## config.mk

```make
export PLATFORM = ihp-sg13g2
export DESIGN_NAME = pkt_egress_scheduler
export DESIGN_NICKNAME = d
export VERILOG_FILES = /design/src/rtl/pkt_egress_scheduler.sv
export SDC_FILE = /design/constraint.sdc
export NUM_CORES = 1
export LEC_CHECK = 0
export BUFFER_PORTS_ARGS = -buffer_cell sg13g2_buf_2
export CORE_AREA = 24 24 226 229
export DETAILED_ROUTE_END_ITERATION = 10
export DIE_AREA = 0 0 250 253
export MAX_ROUTING_LAYER = Metal4
export SLEW_MARGIN = 30
export SYNTH_ARGS = -nofsm -noshare
export SYNTH_HDL_FRONTEND = slang
export SYNTH_SLANG_ARGS = --single-unit
```

## constraint.sdc

```tcl
create_clock -name iClk -period 4.07 [get_ports iClk]
set_input_delay 0.2035 -clock iClk [delete_from_list [all_inputs] [get_ports iClk]]
set_output_delay 0.2035 -clock iClk [all_outputs]
set_load 0.01 [all_outputs]
```

## src/rtl/pkt_egress_scheduler.sv

```systemverilog
// ---------------------------------------------------------------------------
// pkt_egress_scheduler
//   Shares one registered valid/ready egress port between PATH_COUNT routed
//   paths. Each path owns a small FIFO; a round-robin arbiter drains the
//   FIFOs one word per cycle into the output stage. Writes into a full FIFO
//   are dropped and reported with a one-cycle oDrop pulse.
//
//   Optional feature: define PKT_SCHED_DROPCNT_EN to add per-path saturating
//   drop counters on oDropCnt. Without it oDropCnt is tied to zero and no
//   counter flops are built.
// ---------------------------------------------------------------------------
module pkt_egress_scheduler #(
   parameter int PATH_COUNT = 4,
   parameter int DATA_WIDTH = 8,
   parameter int FIFO_DEPTH = 4,
   parameter int CNT_WIDTH  = 16
) (
   input  logic                            iClk,
   input  logic                            iRstN,
   input  logic                            iFlush,
   input  logic [PATH_COUNT-1:0]           iDataVld,
   input  logic [DATA_WIDTH-1:0]           iData,
   output logic                            oValid,
   output logic [DATA_WIDTH-1:0]           oData,
   output logic [$clog2(PATH_COUNT)-1:0]   oPath,
   input  logic                            iReady,
   output logic [PATH_COUNT-1:0]           oDrop,
   output logic [PATH_COUNT*CNT_WIDTH-1:0] oDropCnt
);

   localparam int PathW = $clog2(PATH_COUNT);
   localparam int PtrW  = $clog2(FIFO_DEPTH);
   localparam logic [PtrW:0] FullCount = FIFO_DEPTH[PtrW:0];

   typedef enum logic {
      IDLE  = 1'b0,
      VALID = 1'b1
   } schedStateT;

   // Per-path FIFO storage and bookkeeping
   logic [DATA_WIDTH-1:0] fifoMem [PATH_COUNT][FIFO_DEPTH];
   logic [PtrW-1:0]       wrPtr   [PATH_COUNT];
   logic [PtrW-1:0]       rdPtr   [PATH_COUNT];
   logic [PtrW:0]         fillCnt [PATH_COUNT];

   logic [PATH_COUNT-1:0] notEmpty;
   logic [PATH_COUNT-1:0] isFull;
   logic [PATH_COUNT-1:0] pushEn;
   logic [PATH_COUNT-1:0] popVec;

   // Arbitration and output control
   logic [PathW-1:0] rrPtr;
   logic [PathW-1:0] grant;
   logic [PathW-1:0] grantNext;
   logic [PathW-1:0] cand;
   logic             grantVld;
   logic             popEn;
   schedStateT       state;
   schedStateT       stateNext;

   // FIFO status, taken from the count before the edge
   // NOTE: combinational blocks use blocking '=' and give every output a value
   // on every path through the block, so no latch can be inferred.
   always_comb begin
      notEmpty = '0;
      isFull   = '0;
      for (int i = 0; i < PATH_COUNT; i++) begin
         notEmpty[i] = (fillCnt[i] != '0);
         isFull[i]   = (fillCnt[i] == FullCount);
      end
   end

   // Round-robin search: first non-empty FIFO at or after rrPtr, modulo PATH_COUNT
   always_comb begin
      grant    = '0;
      grantVld = 1'b0;
      cand     = '0;
      for (int k = 0; k < PATH_COUNT; k++) begin
         if (int'(rrPtr) + k >= PATH_COUNT)
            cand = PathW'(int'(rrPtr) + k - PATH_COUNT);
         else
            cand = PathW'(int'(rrPtr) + k);
         if (!grantVld && notEmpty[cand]) begin
            grantVld = 1'b1;
            grant    = cand;
         end
      end
   end

   // Pointer value after a pop, wrapping the last path back to path 0
   always_comb begin
      grantNext = grant + 1'b1;
      if (grant == PathW'(PATH_COUNT - 1))
         grantNext = '0;
   end

   // Output FSM next-state and pop decision; flush forces IDLE with no pop
   always_comb begin
      stateNext = state;
      popEn     = 1'b0;
      if (iFlush) begin
         stateNext = IDLE;
      end else begin
         case (state)
            IDLE: begin
               if (grantVld) begin
                  popEn     = 1'b1;
                  stateNext = VALID;
               end
            end
            VALID: begin
               if (iReady) begin
                  if (grantVld)
                     popEn = 1'b1;
                  else
                     stateNext = IDLE;
               end
            end
            default: stateNext = IDLE;
         endcase
      end
   end

   // Per-path push/pop strobes; a full FIFO refuses the write even if popped this cycle
   always_comb begin
      pushEn = '0;
      popVec = '0;
      for (int i = 0; i < PATH_COUNT; i++) begin
         pushEn[i] = iDataVld[i] && !isFull[i] && !iFlush;
         popVec[i] = popEn && (grant == PathW'(i));
      end
   end

   // Output FSM state register
   // NOTE: clocked blocks use non-blocking '<=' so every flop samples the
   // pre-edge values regardless of statement order.
   always_ff @(posedge iClk or negedge iRstN) begin
      if (!iRstN)
         state <= IDLE;
      else
         state <= stateNext;
   end

   assign oValid = (state == VALID);

   // FIFO pointers and fill counts; flush empties every FIFO
   always_ff @(posedge iClk or negedge iRstN) begin
      if (!iRstN) begin
         for (int i = 0; i < PATH_COUNT; i++) begin
            wrPtr[i]   <= '0;
            rdPtr[i]   <= '0;
            fillCnt[i] <= '0;
         end
      end else if (iFlush) begin
         for (int i = 0; i < PATH_COUNT; i++) begin
            wrPtr[i]   <= '0;
            rdPtr[i]   <= '0;
            fillCnt[i] <= '0;
         end
      end else begin
         for (int i = 0; i < PATH_COUNT; i++) begin
            if (pushEn[i])
               wrPtr[i] <= wrPtr[i] + 1'b1;
            if (popVec[i])
               rdPtr[i] <= rdPtr[i] + 1'b1;
            case ({pushEn[i], popVec[i]})
               2'b10:   fillCnt[i] <= fillCnt[i] + 1'b1;
               2'b01:   fillCnt[i] <= fillCnt[i] - 1'b1;
               default: ;
            endcase
         end
      end
   end

   // FIFO storage write port
   // NOTE: the storage array has no reset; only pointers and counts need a
   // known value, and a slot is never read before it has been written.
   always_ff @(posedge iClk) begin
      for (int i = 0; i < PATH_COUNT; i++) begin
         if (pushEn[i])
            fifoMem[i][wrPtr[i]] <= iData;
      end
   end

   // Output word, source path and round-robin pointer, loaded on each pop
   always_ff @(posedge iClk or negedge iRstN) begin
      if (!iRstN) begin
         oData <= '0;
         oPath <= '0;
         rrPtr <= '0;
      end else if (iFlush) begin
         oData <= '0;
         oPath <= '0;
         rrPtr <= '0;
      end else if (popEn) begin
         oData <= fifoMem[grant][rdPtr[grant]];
         oPath <= grant;
         rrPtr <= grantNext;
      end
   end

   // Drop pulse: a write that met a full FIFO, reported one cycle later
   always_ff @(posedge iClk or negedge iRstN) begin
      if (!iRstN)
         oDrop <= '0;
      else if (iFlush)
         oDrop <= '0;
      else
         oDrop <= iDataVld & isFull;
   end

`ifdef PKT_SCHED_DROPCNT_EN
   logic [CNT_WIDTH-1:0] dropCnt [PATH_COUNT];

   // Saturating per-path drop counters; only reset clears them, flush does not
   always_ff @(posedge iClk or negedge iRstN) begin
      if (!iRstN) begin
         for (int i = 0; i < PATH_COUNT; i++)
            dropCnt[i] <= '0;
      end else begin
         for (int i = 0; i < PATH_COUNT; i++) begin
            if (oDrop[i] && (dropCnt[i] != '1))
               dropCnt[i] <= dropCnt[i] + 1'b1;
         end
      end
   end

   // Pack the counters onto the flat output bus, path i at [i*CNT_WIDTH +: CNT_WIDTH]
   always_comb begin
      oDropCnt = '0;
      for (int i = 0; i < PATH_COUNT; i++)
         oDropCnt[i*CNT_WIDTH +: CNT_WIDTH] = dropCnt[i];
   end
`else
   assign oDropCnt = '0;
`endif

endmodule

```

==> key figures, run 1 <==
Floorplanning
  • Site Rows: 53
  • Die width: 250 um
  • Starting Density: 40.89%
  • DIE HEIGHT: 253 um
  • # Taps: 0
  • Io pins: 95
  • Die ar.: 63250 sq um
  • Core area: 40390 sq um

Route
  • DRT Metal2 WL: 15.50 mm
  • Routed len/inst: 29.65 um
  • Metal4 wire len: 276 um
  • DRT Pass-1 Iters: 5
  • Antenna viol nets, final: 0
  • Metal3 routed WL: 13.70 mm
  • Vias/cell: 5.765
  • DR DRC count: 0
  • DRT iter0 DRCs: 321
  • Via count: 5730
  • Drt total wl: 29.48 mm

Worst setup path
  • Top fanout value on the critical path: 8
  • Critical Path RT: 4320 ps
  • Critical Path Slowest Stage Cell: buf_1
  • Cell breakdown of the critical path: nor3_2 > a221oi_1 > o21ai_1 > buf_1 > buf_1 > buf_1 > mux2_1 > mux2_1 > mux2_1 > a21o_1
  • Worst Path Buf+Inv: 3
  • Worst path max stage delay: 310 ps
  • CP Data Arrival Time: 2680 ps
  • CP top delay family: buffers and inverters
  • Worst reg2reg setup slack: 1640 ps
  • R2r endpoint: oData[6]
  • R2r startpoint: fillCnt[0]
  • Crit path launch type: flop
  • CP Capture Type: flop
  • Critical path class: flop to flop
  • Worst R2R Path Depth: 10

Timing
  • FMAX: 412.2 MHz
  • Post-route clock period utilization: 59.60%
  • Fin. max-slew vios: 0
  • Unrepaired setup endpoints after global routing: false
  • Slew margin rel.: 51.09%
  • Slew of the pin with the lowest slew margin: 1226 ps
  • Setup-failing EPs final: 0
  • Clock period minus worst slack: 2426 ps
  • Final Hold Viols: 0
  • Pins over their fanout limit: 1
  • Clk_skew: 8.888 ps
  • Post-Route Setup TNS: 0 ps

Finish
  • Post-route design area: 18720 sq um
  • Post-layout util: 46.36%
  • Most common cell after layout, fill and taps aside: dfrbpq_1
  • Antenna diodes: 0
  • Area grow syn2layout: 13.38%
  • Share of cells above drive strength 1: 8.350%
  • Layout net count: 999
  • Fillers: 2295
  • Most frequent cells in the layout: dfrbpq_1, mux2_1, tiehi

Synth
  • Top cell type's share of synthesized area: 51.32%
  • Mux share of post-synthesis cell area: 23.05%
  • Synth area leader: dfrbpq_1
  • Post-synthesis xor/xnor area fraction: 1.758%
  • Seq/Total Area, Yosys: 51.32%
  • Compound-gate portion of the synthesized area: 5.500%
  • Distinct cells, synth: 36
  • Simple-gate share of the synthesized area: 8.724%
  • Ys Warns: 1
  • Netlist Area Pre-Place: 16510 sq um
  • Largest family of logic cells by synthesized area: multiplexers
  • Synth top area cells: dfrbpq_1, mux2_1, buf_1, mux4_1, nor2_1
  • Post-Syn Instances: 794
  • Mapped Avg Cell Area: 20.80 sq um
  • Number of synthesized register bits: 173

Power
  • LEAKAGE: 1470 nW
  • PD cells: 420.3 nW/um^2
  • Maximum VDD drop: 8048 uV
  • Final total power: 7.870 mW

Run status
  • Status: complete, but fails checks
  • Failing checks: fanout limit

Clock tree
  • Clock latency on the worst-skew pair: 380 ps
  • Hold buffer count at CTS: 0
  • Clock Path Buffers: 3
  • Number of post-CTS setup repair buffers: 0
  • CTS tree: done
  • Clock Tree Root: buf_8
  • Clk pin slew, worst setup/hold paths: 30 ps
  • H-tree depth: 5
  • CTS Sinks: 173
  • Post-cts sizing count: 0
  • CTS Buf Count: 49

Worst hold path
  • Hold Path End: oDrop[1]
  • HP Start: iDataVld[1]
  • Hold Path Class: primary input to flop
  • Hold Path Depth: 3

Placement
  • Placed Area: 17150 sq um
  • Dpl hpwl: 22.14 mm
  • Global placer's final weighted congestion: 0.6530
  • Port Buffers: 30

Global routing
  • GRT Util Overall: 8.516%
  • Grt total ovfl: 0
  • Vias in the first global route: 6224
  • Global-route wire length before repair: 44.98 mm
  • Initial antenna violation count: 0
  • Largest net degree at the start of global routing: 17

Job
  • Max-cap violations: 0
==> logic make-up after synthesis <==
family / count (synthesis)
mux: 190
xor+xnor: 20
flops: 173
compound gates: 87
simple gates: 159
buf+inv: 163
other cells: 2
==> synth_stat cells <==
cell and n:
mux2_1 172, a21o_1 4, a221oi_1 12, buf_8 12
nor2_1 49, tiehi 1, xor2_1 6, xnor2_1 14
nor4_1 5, dfrbpq_1 173, a21oi_1 28, buf_4 13
a22oi_1 22, nor4_2 1, nor3_2 1, nor3_1 15
buf_1 111, inv_1 14, nand3b_1 5, or3_1 5
nand4_1 2, inv_2 1, nand3_1 13, mux4_1 18
buf_16 3, nand2b_1 8, tielo 1, and4_1 1
and3_1 15, nand2_2 1, buf_2 9, or2_1 3
o21ai_1 21, nand2_1 24, nor2b_1 5, and2_1 6
==> worst min-delay path, stage by stage <==
cell	delay (ps)
buf_2	60
nand2b_1	60
nor3_1	50
==> stage by stage <==
stage                     worst slack [ps]  hold slack, ps  cells
final                                 1644           33.19    994
after global routing                  1492           8.708    994
after CTS                             1621           12.77    994
after detailed placement              1648           286.2    932
after global placement                1777           302.9    932
after floorplan                       2501           287.2    984
==> how the worst max path moves through the flow <==
stage                    start       end  slack [ps]  cells after the start
global placement    fillCnt[0]  oData[6]        1780                     10
finish              fillCnt[0]  oData[6]        1640                     10
CTS                 fillCnt[0]  oData[6]        1620                     10
global route        fillCnt[9]  oData[6]        1490                     10
detailed placement  fillCnt[9]  oData[6]        1650                     10
floorplan           fillCnt[6]  oData[6]        2500                     11
==> final cells by class <==
class                           instances  area, sq um  share of cell area, %
Sequential cell                       173         8475                  45.26
Multi-Input combinational cell        456         6447                  34.43
Clock buffer                           49         1504                  8.033
Tie cell                              192         1393                  7.442
Timing Repair Buffer                   96        751.2                  4.012
Inverter                               15        83.46                 0.4457
Clock inverter                         13        70.76                 0.3779
==> state kept, by name, summed over array words and instances, names as in the netlist <==
signal,flops
fifoMem,128
fillCnt,12
oData,8
rdPtr,8
wrPtr,8
oDrop,4
oPath,2
rrPtr,2
oValid,1
==> report_power, final <==
group / internal, mW / switching [mW]
Combinational: 1.51 / 1.22
Sequential: 3.16 / 0.244
Clock: 1.18 / 0.557
Total: 5.84 / 2.03
==> per-layer routing <==
metal   track usage, %  share of wire (%)  vias up
Metal1               -                  -     3059
Metal4               0               0.94        0
Metal2           14.98                 53     2624
Metal5               -                  0        -
Metal3           10.17                 46       47
Power figures use the tool's default switching activity.
==> inputs of run 2 (changes only) <==
Clock period 4.07 ns to 2 ns, I/O delays scaled along.
==> key figures, run 2 (synthesized netlist as in run 1, its figures left out) <==
Floorplanning
  • Site Rows: 53 (unchanged)
  • Io pins: 95 (unchanged)
  • Die ar.: 63250 sq um (unchanged)
  • # Taps: 0 (unchanged)
  • DIE HEIGHT: 253 um (unchanged)
  • Starting Density: 40.89% (unchanged)
  • Die width: 250 um (unchanged)
  • Core area: 40390 sq um (unchanged)

Global routing
  • Largest net degree at the start of global routing: 17 (unchanged)
  • Grt total ovfl: 0 (unchanged)
  • Initial antenna violation count: 0 (unchanged)
  • Vias in the first global route: 6397 (+2.8%)
  • GRT Util Overall: 8.585% (+0.069 points)
  • Global-route wire length before repair: 45.41 mm (+0.96%)

Worst setup path
  • Crit path launch type: flop
  • CP Capture Type: flop
  • Top fanout value on the critical path: 8 (unchanged)
  • Critical path class: flop to flop
  • Worst reg2reg setup slack: 140 ps (-1510 ps)
  • CP Data Arrival Time: 2120 ps (-560 ps)
  • Critical Path RT: 2250 ps (-2070 ps)

Power
  • Internal power: 12.15 mW (+110%)
  • Clk pwr share: 21.6% (-0.4 points)
  • Combinational Power Share: 36.1% (+1.4 points)
  • Sequential fraction of design power: 42.4% (-0.8 points)
  • Final total power: 16.33 mW (+110%)
  • PD cells: 847.4 nW/um^2 (+100%)
  • Maximum VDD drop: 19380 uV (+140%)
  • LEAKAGE: 1450 nW (-1.4%)
  • Sw Share: 25.58% (-0.17 points)
  • P_sw: 4.177 mW (+110%)

Finish
  • Share of cells above drive strength 1: 9.266% (+0.92 points)
  • Most common cell after layout, fill and taps aside: dfrbpq_1
  • Total area of sequential cells: 8475 sq um (unchanged)
  • Max FFs per register: 128 (unchanged)
  • Fillers: 2247 (-2.1%)
  • Most frequent cells in the layout: dfrbpq_1, mux2_1, tiehi
  • Antenna diodes: 0 (unchanged)
  • Area of the multi-input gates: 6448 sq um (about the same)
  • Layout net count: 1041 (+4.2%)
  • Area grow syn2layout: 16.67%

Route
  • Via count: 5934 (+3.6%)
  • Drt total wl: 29.56 mm (+0.27%)
  • DR DRC count: 0 (unchanged)
  • DRT Pass-1 Iters: 4 (-1)
  • DRT iter0 DRCs: 280 (-13%)
  • Vias/cell: 5.728 (-0.64%)
  • Antenna viol nets, final: 0 (unchanged)
  • Routed len/inst: 28.53 um (-3.8%)

Clock tree
  • Clock latency on the worst-skew pair: 370 ps (about the same)
  • Clk pin slew, worst setup/hold paths: 30 ps (about the same)
  • H-tree depth: 5 (unchanged)
  • CTS tree: done
  • Clock Path Buffers: 3 (unchanged)
  • CTS Sinks: 173 (unchanged)
  • Clock Tree Root: buf_8
  • CTS Buf Count: 49 (unchanged)

Job
  • Max-cap violations: 0 (unchanged)

Timing
  • Post-route clock period utilization: 93.12% (+34 points)
  • Pins over their fanout limit: 1 (unchanged)
  • Final Hold Viols: 0 (unchanged)
  • Fin. max-slew vios: 0 (unchanged)
  • Clk_skew: 9.222 ps (+0.3339 ps)
  • Post-Route Setup TNS: 0 ps (unchanged)
  • Clock period minus worst slack: 1862 ps (-563.5 ps)
  • Setup-failing EPs final: 0 (unchanged)
  • Slew margin rel.: 72.46% (+21 points)
  • FMAX: 537.0 MHz (+30%)
  • Unrepaired setup endpoints after global routing: false
  • Final WS setup: 137.7 ps (-1506 ps)
  • Slew of the pin with the lowest slew margin: 690.6 ps (-535.7 ps)

Run status
  • Failing checks: fanout limit
  • Status: complete, but fails checks

Placement
  • Global placer's final weighted congestion: 0.6524 (about the same)
  • Pre-CTS setup slack: 108.1 ps (-1540 ps)
  • Port Buffers: 30 (unchanged)
  • Dpl hpwl: 22.31 mm (+0.77%)

Worst hold path
  • Hold Path Class: primary input to flop
-- run 2: cell types whose count changed in the layout (fill, tap and decap cells not counted) --
| cell | change |
|---|---|
| buf_1 | +15 |
| dlygate4sd3_1 | +15 |
| buf_2 | +6 |
| buf_8 | +5 |
| and2_1 | -1 |
| and2_2 | +1 |
| buf_4 | +1 |
-- run 2: worst paths after layout --
check,start,to,cells past startpoint
max,fillCnt[3],oData[2],10
min,iData[4],fifoMem[1][4],3
max reg2reg,fillCnt[3],oData[2],10
min reg2reg,oPath[0],oPath[0],2
max in group asynchronous,iRstN,fillCnt[3],4
min in group asynchronous,iRstN,wrPtr[5],2
-- run 2: routing by layer --
metal,track usage (%),part of all wire [%],vias to the layer above,wire (um)
Metal2,14.65,51,2688,15210
Metal5,-,0,-,0
Metal3,10.61,47,93,13790
Metal4,0,1.9,0,550
Metal1,-,-,3153,-
-- run 2: per-stage QoR --
step	hold slack (ps)	util, %	cell area, sq um	cells
3_3_place_gp	280.5	43.11	17410	957
3_5_place_dp	276.9	43.11	17410	957
2_1_floorplan	197.0	-	17890	984
4_1_cts	69.54	47.62	19230	1034
6_report	91.62	47.70	19270	1036
5_1_grt	74.98	47.70	19270	1036
-- run 2: layout make-up --
| cell class | instances | share of cell area [%] |
|---|---|---|
| multi-input cells | 456 | 33.47 |
| repair buffers | 138 | 6.705 |
| flip-flops and latches | 173 | 43.99 |
| inverters | 15 | 0.4332 |
| clock buffers | 49 | 7.807 |
| tie cells | 192 | 7.232 |
| clock inverters | 13 | 0.3673 |
-- run 2: worst max-delay path, cell delays in order, from the launching register on --
cell and delay (ps):
dfrbpq_1 230, or3_1 190, a221oi_1 120, o21ai_1 230, buf_8 160, buf_8 90, buf_1 220, mux2_1 220
mux2_1 130, a21oi_1 100, o21ai_1 70
-- run 2: timing repair --
action,4_1_cts,5_1_grt
setup endpoints to repair,0,12
setup buffers,0,2
endpoints found under the hold margin,30,0
resized for setup,0,2
hold buffers,15,0
-- run 2: power by group through the flow --
stage               logic (mW)  clock network (mW)  registers, mW
finish                    5.89                3.52           6.92
global route              6.37                3.71           7.03
CTS                       5.85                3.55           6.93
detailed placement        5.79                   0           6.97
global placement          5.72                   0           6.94
floorplan                 5.27                   0           6.75
==> inputs of run 3 (changes only) <==
Settings changed: CTS_BUF_LIST set to sg13g2_buf_4, GPL_TIMING_DRIVEN set to 0.
==> key figures, run 3 (synthesized netlist as in run 1, its figures left out) <==
Run status
  • Status: complete, but fails checks
  • Failing checks: fanout limit

Floorplanning
  • Io pins: 95 (unchanged)
  • Site Rows: 53 (unchanged)
  • # Taps: 0 (unchanged)
  • Die width: 250 um (unchanged)
  • Die ar.: 63250 sq um (unchanged)
  • Core area: 40390 sq um (unchanged)
  • DIE HEIGHT: 253 um (unchanged)
  • Starting Density: 40.89% (unchanged)

Timing
  • Hold WS: 61.45 ps (-30.17 ps)
  • Pins over their fanout limit: 1 (unchanged)
  • FMAX: 515.1 MHz (-4.1%)
  • Fin. max-slew vios: 0 (unchanged)
  • Setup-failing EPs final: 0 (unchanged)
  • Slew of the pin with the lowest slew margin: 385.8 ps (-304.8 ps)
  • Slew margin rel.: 84.61% (+12 points)
  • Post-route clock period utilization: 97.07% (+4.0 points)
  • Clock period minus worst slack: 1941 ps (+79.15 ps)
  • Clk_skew: 11.09 ps (+1.870 ps)
  • Final Hold Viols: 0 (unchanged)

Worst hold path
  • Hold Path Class: primary input to flop

Clock tree
  • Clock latency on the worst-skew pair: 400 ps (+30 ps)
  • Clk pin slew, worst setup/hold paths: 40 ps (about the same)
  • CTS tree: done
  • CTS Buf Count: 49 (unchanged)
  • Clock Path Buffers: 3 (unchanged)
  • H-tree depth: 5 (unchanged)
  • CTS Sinks: 173 (unchanged)
  • Clock Tree Root: buf_4

Route
  • DR DRC count: 0 (unchanged)
  • DRT iter0 DRCs: 235 (-16%)
  • DRT Metal2 WL: 17.48 mm (+15%)
  • Antenna viol nets, final: 0 (unchanged)
  • Metal3 routed WL: 14.72 mm (+6.7%)
  • Vias/cell: 5.466 (-4.6%)
  • Via count: 6237 (+5.1%)
  • Drt total wl: 32.63 mm (+10%)
  • DRT Pass-1 Iters: 4 (unchanged)
  • Routed len/inst: 28.59 um (+0.23%)
  • Metal4 wire len: 430 um (-22%)

Power
  • Maximum VDD drop: 11230 uV (-42%)
  • PD cells: 823.2 nW/um^2 (-2.9%)
  • LEAKAGE: 1406 nW (-3.0%)
  • Final total power: 16.40 mW (+0.44%)

Worst setup path
  • Most frequent CP cell: buf_4
  • CP Data Arrival Time: 2200 ps (+80 ps)
  • Cell breakdown of the critical path: buf_8 > buf_4 > nor3_2 > buf_1 > a221oi_1 > o21ai_1 > buf_4 > buf_1 > buf_8 > buf_4 > mux4_1 > nor2_1 > inv_2 > o21ai_1
  • Critical Path Slowest Stage Cell: dfrbpq_2
  • Worst path max stage delay: 190 ps (-40 ps)
  • Crit path launch type: flop
  • Critical Path RT: 2260 ps (about the same)
  • Top fanout value on the critical path: 8 (unchanged)
  • Critical path class: flop to flop
  • CP Capture Type: flop

Global routing
  • Largest net degree at the start of global routing: 17 (unchanged)
  • Initial antenna violation count: 0 (unchanged)
  • Vias in the first global route: 6728 (+5.2%)
  • Grt total ovfl: 0 (unchanged)
  • Global-route wire length before repair: 48.85 mm (+7.6%)
  • GRT Util Overall: 9.390% (+0.80 points)

Placement
  • Global placer's final weighted congestion: 0.6507 (-0.26%)
  • Dpl hpwl: 24.78 mm (+11%)
  • Port Buffers: 18 (-40%)

Finish
  • Fillers: 2243 (-0.18%)
  • Most common cell after layout, fill and taps aside: mux2_1
  • Layout net count: 1146 (+10%)
  • Most frequent cells in the layout: mux2_1, dfrbpq_1, buf_1
  • Antenna diodes: 0 (unchanged)
  • Area grow syn2layout: 20.62%
  • Max FFs per register: 128 (unchanged)
  • Share of cells above drive strength 1: 11.92% (+2.7 points)

Job
  • Max-cap violations: 0 (unchanged)
## run 3: worst max-delay path, delay by kind of cell (launching register included)
family	cells	cell delay, ps
AOI/OAI and AO/OA	3	350
buffers and inverters	8	840
DFF	1	190
muxes	1	180
and+or+nand+nor	2	250
## run 3: per-layer routing
layer   up-vias  global-route usage, %  part of all wire (%)
Metal1     3364                      -                     -
Metal4        0               0.006749                   1.3
Metal3       77                  11.11                    45
Metal5        -                      -                     0
Metal2     2796                  16.63                    54
## run 3: worst paths after layout
check                           end  slack, ps       start  depth (start not counted)
max                        oData[4]         60  fillCnt[1]                         14
min                        oDrop[0]         60      iFlush                          3
max reg2reg                oData[4]         60  fillCnt[1]                         14
min reg2reg                oPath[1]        310    oPath[1]                          2
max in group asynchronous  wrPtr[3]       1330       iRstN                          4
min in group asynchronous  oData[7]        170       iRstN                          2
## run 3: cell type report
class / count / area [sq um] / area share [%]
tie: 192 / 1393 / 6.995
clock inverter: 13 / 70.76 / 0.3552
buffer: 148 / 1557 / 7.815
multi-input combinational: 456 / 6454 / 32.40
sequential: 173 / 8479 / 42.56
clock buffer: 49 / 711.2 / 3.570
inverter: 15 / 83.46 / 0.4190
timing repair buffer: 95 / 1172 / 5.884
## run 3: stage by stage
step / instances / setup TNS [ps] / instance area [sq um] / utilization (%) / setup slack, ps
finish: 1141 / 0 / 19920 / 49.32 / 58.53
global route: 1141 / -15.04 / 19920 / 49.32 / -6.848
CTS: 1134 / 0 / 19610 / 48.56 / 6.531
detailed placement: 1053 / -9482 / 18430 / 45.62 / -721.2
global placement: 1002 / 0 / 18060 / 44.71 / 215.8
floorplan: 984 / 0 / 17890 / - / 430.9
## run 3: what timing repair did
item / 4_1_cts / 5_1_grt
endpoints found under the hold margin: 50 / 0
hold buffers: 12 / 0
resized for setup: 36 / 27
setup buffers: 7 / 7
endpoints found under the setup margin: 31 / 14
pin swaps: 6 / 13
## run 3: power breakdown
group | internal [mW] | switching (mW)
registers | 6.41 | 0.436
logic | 4.72 | 3.04
clock network | 0.916 | 0.871
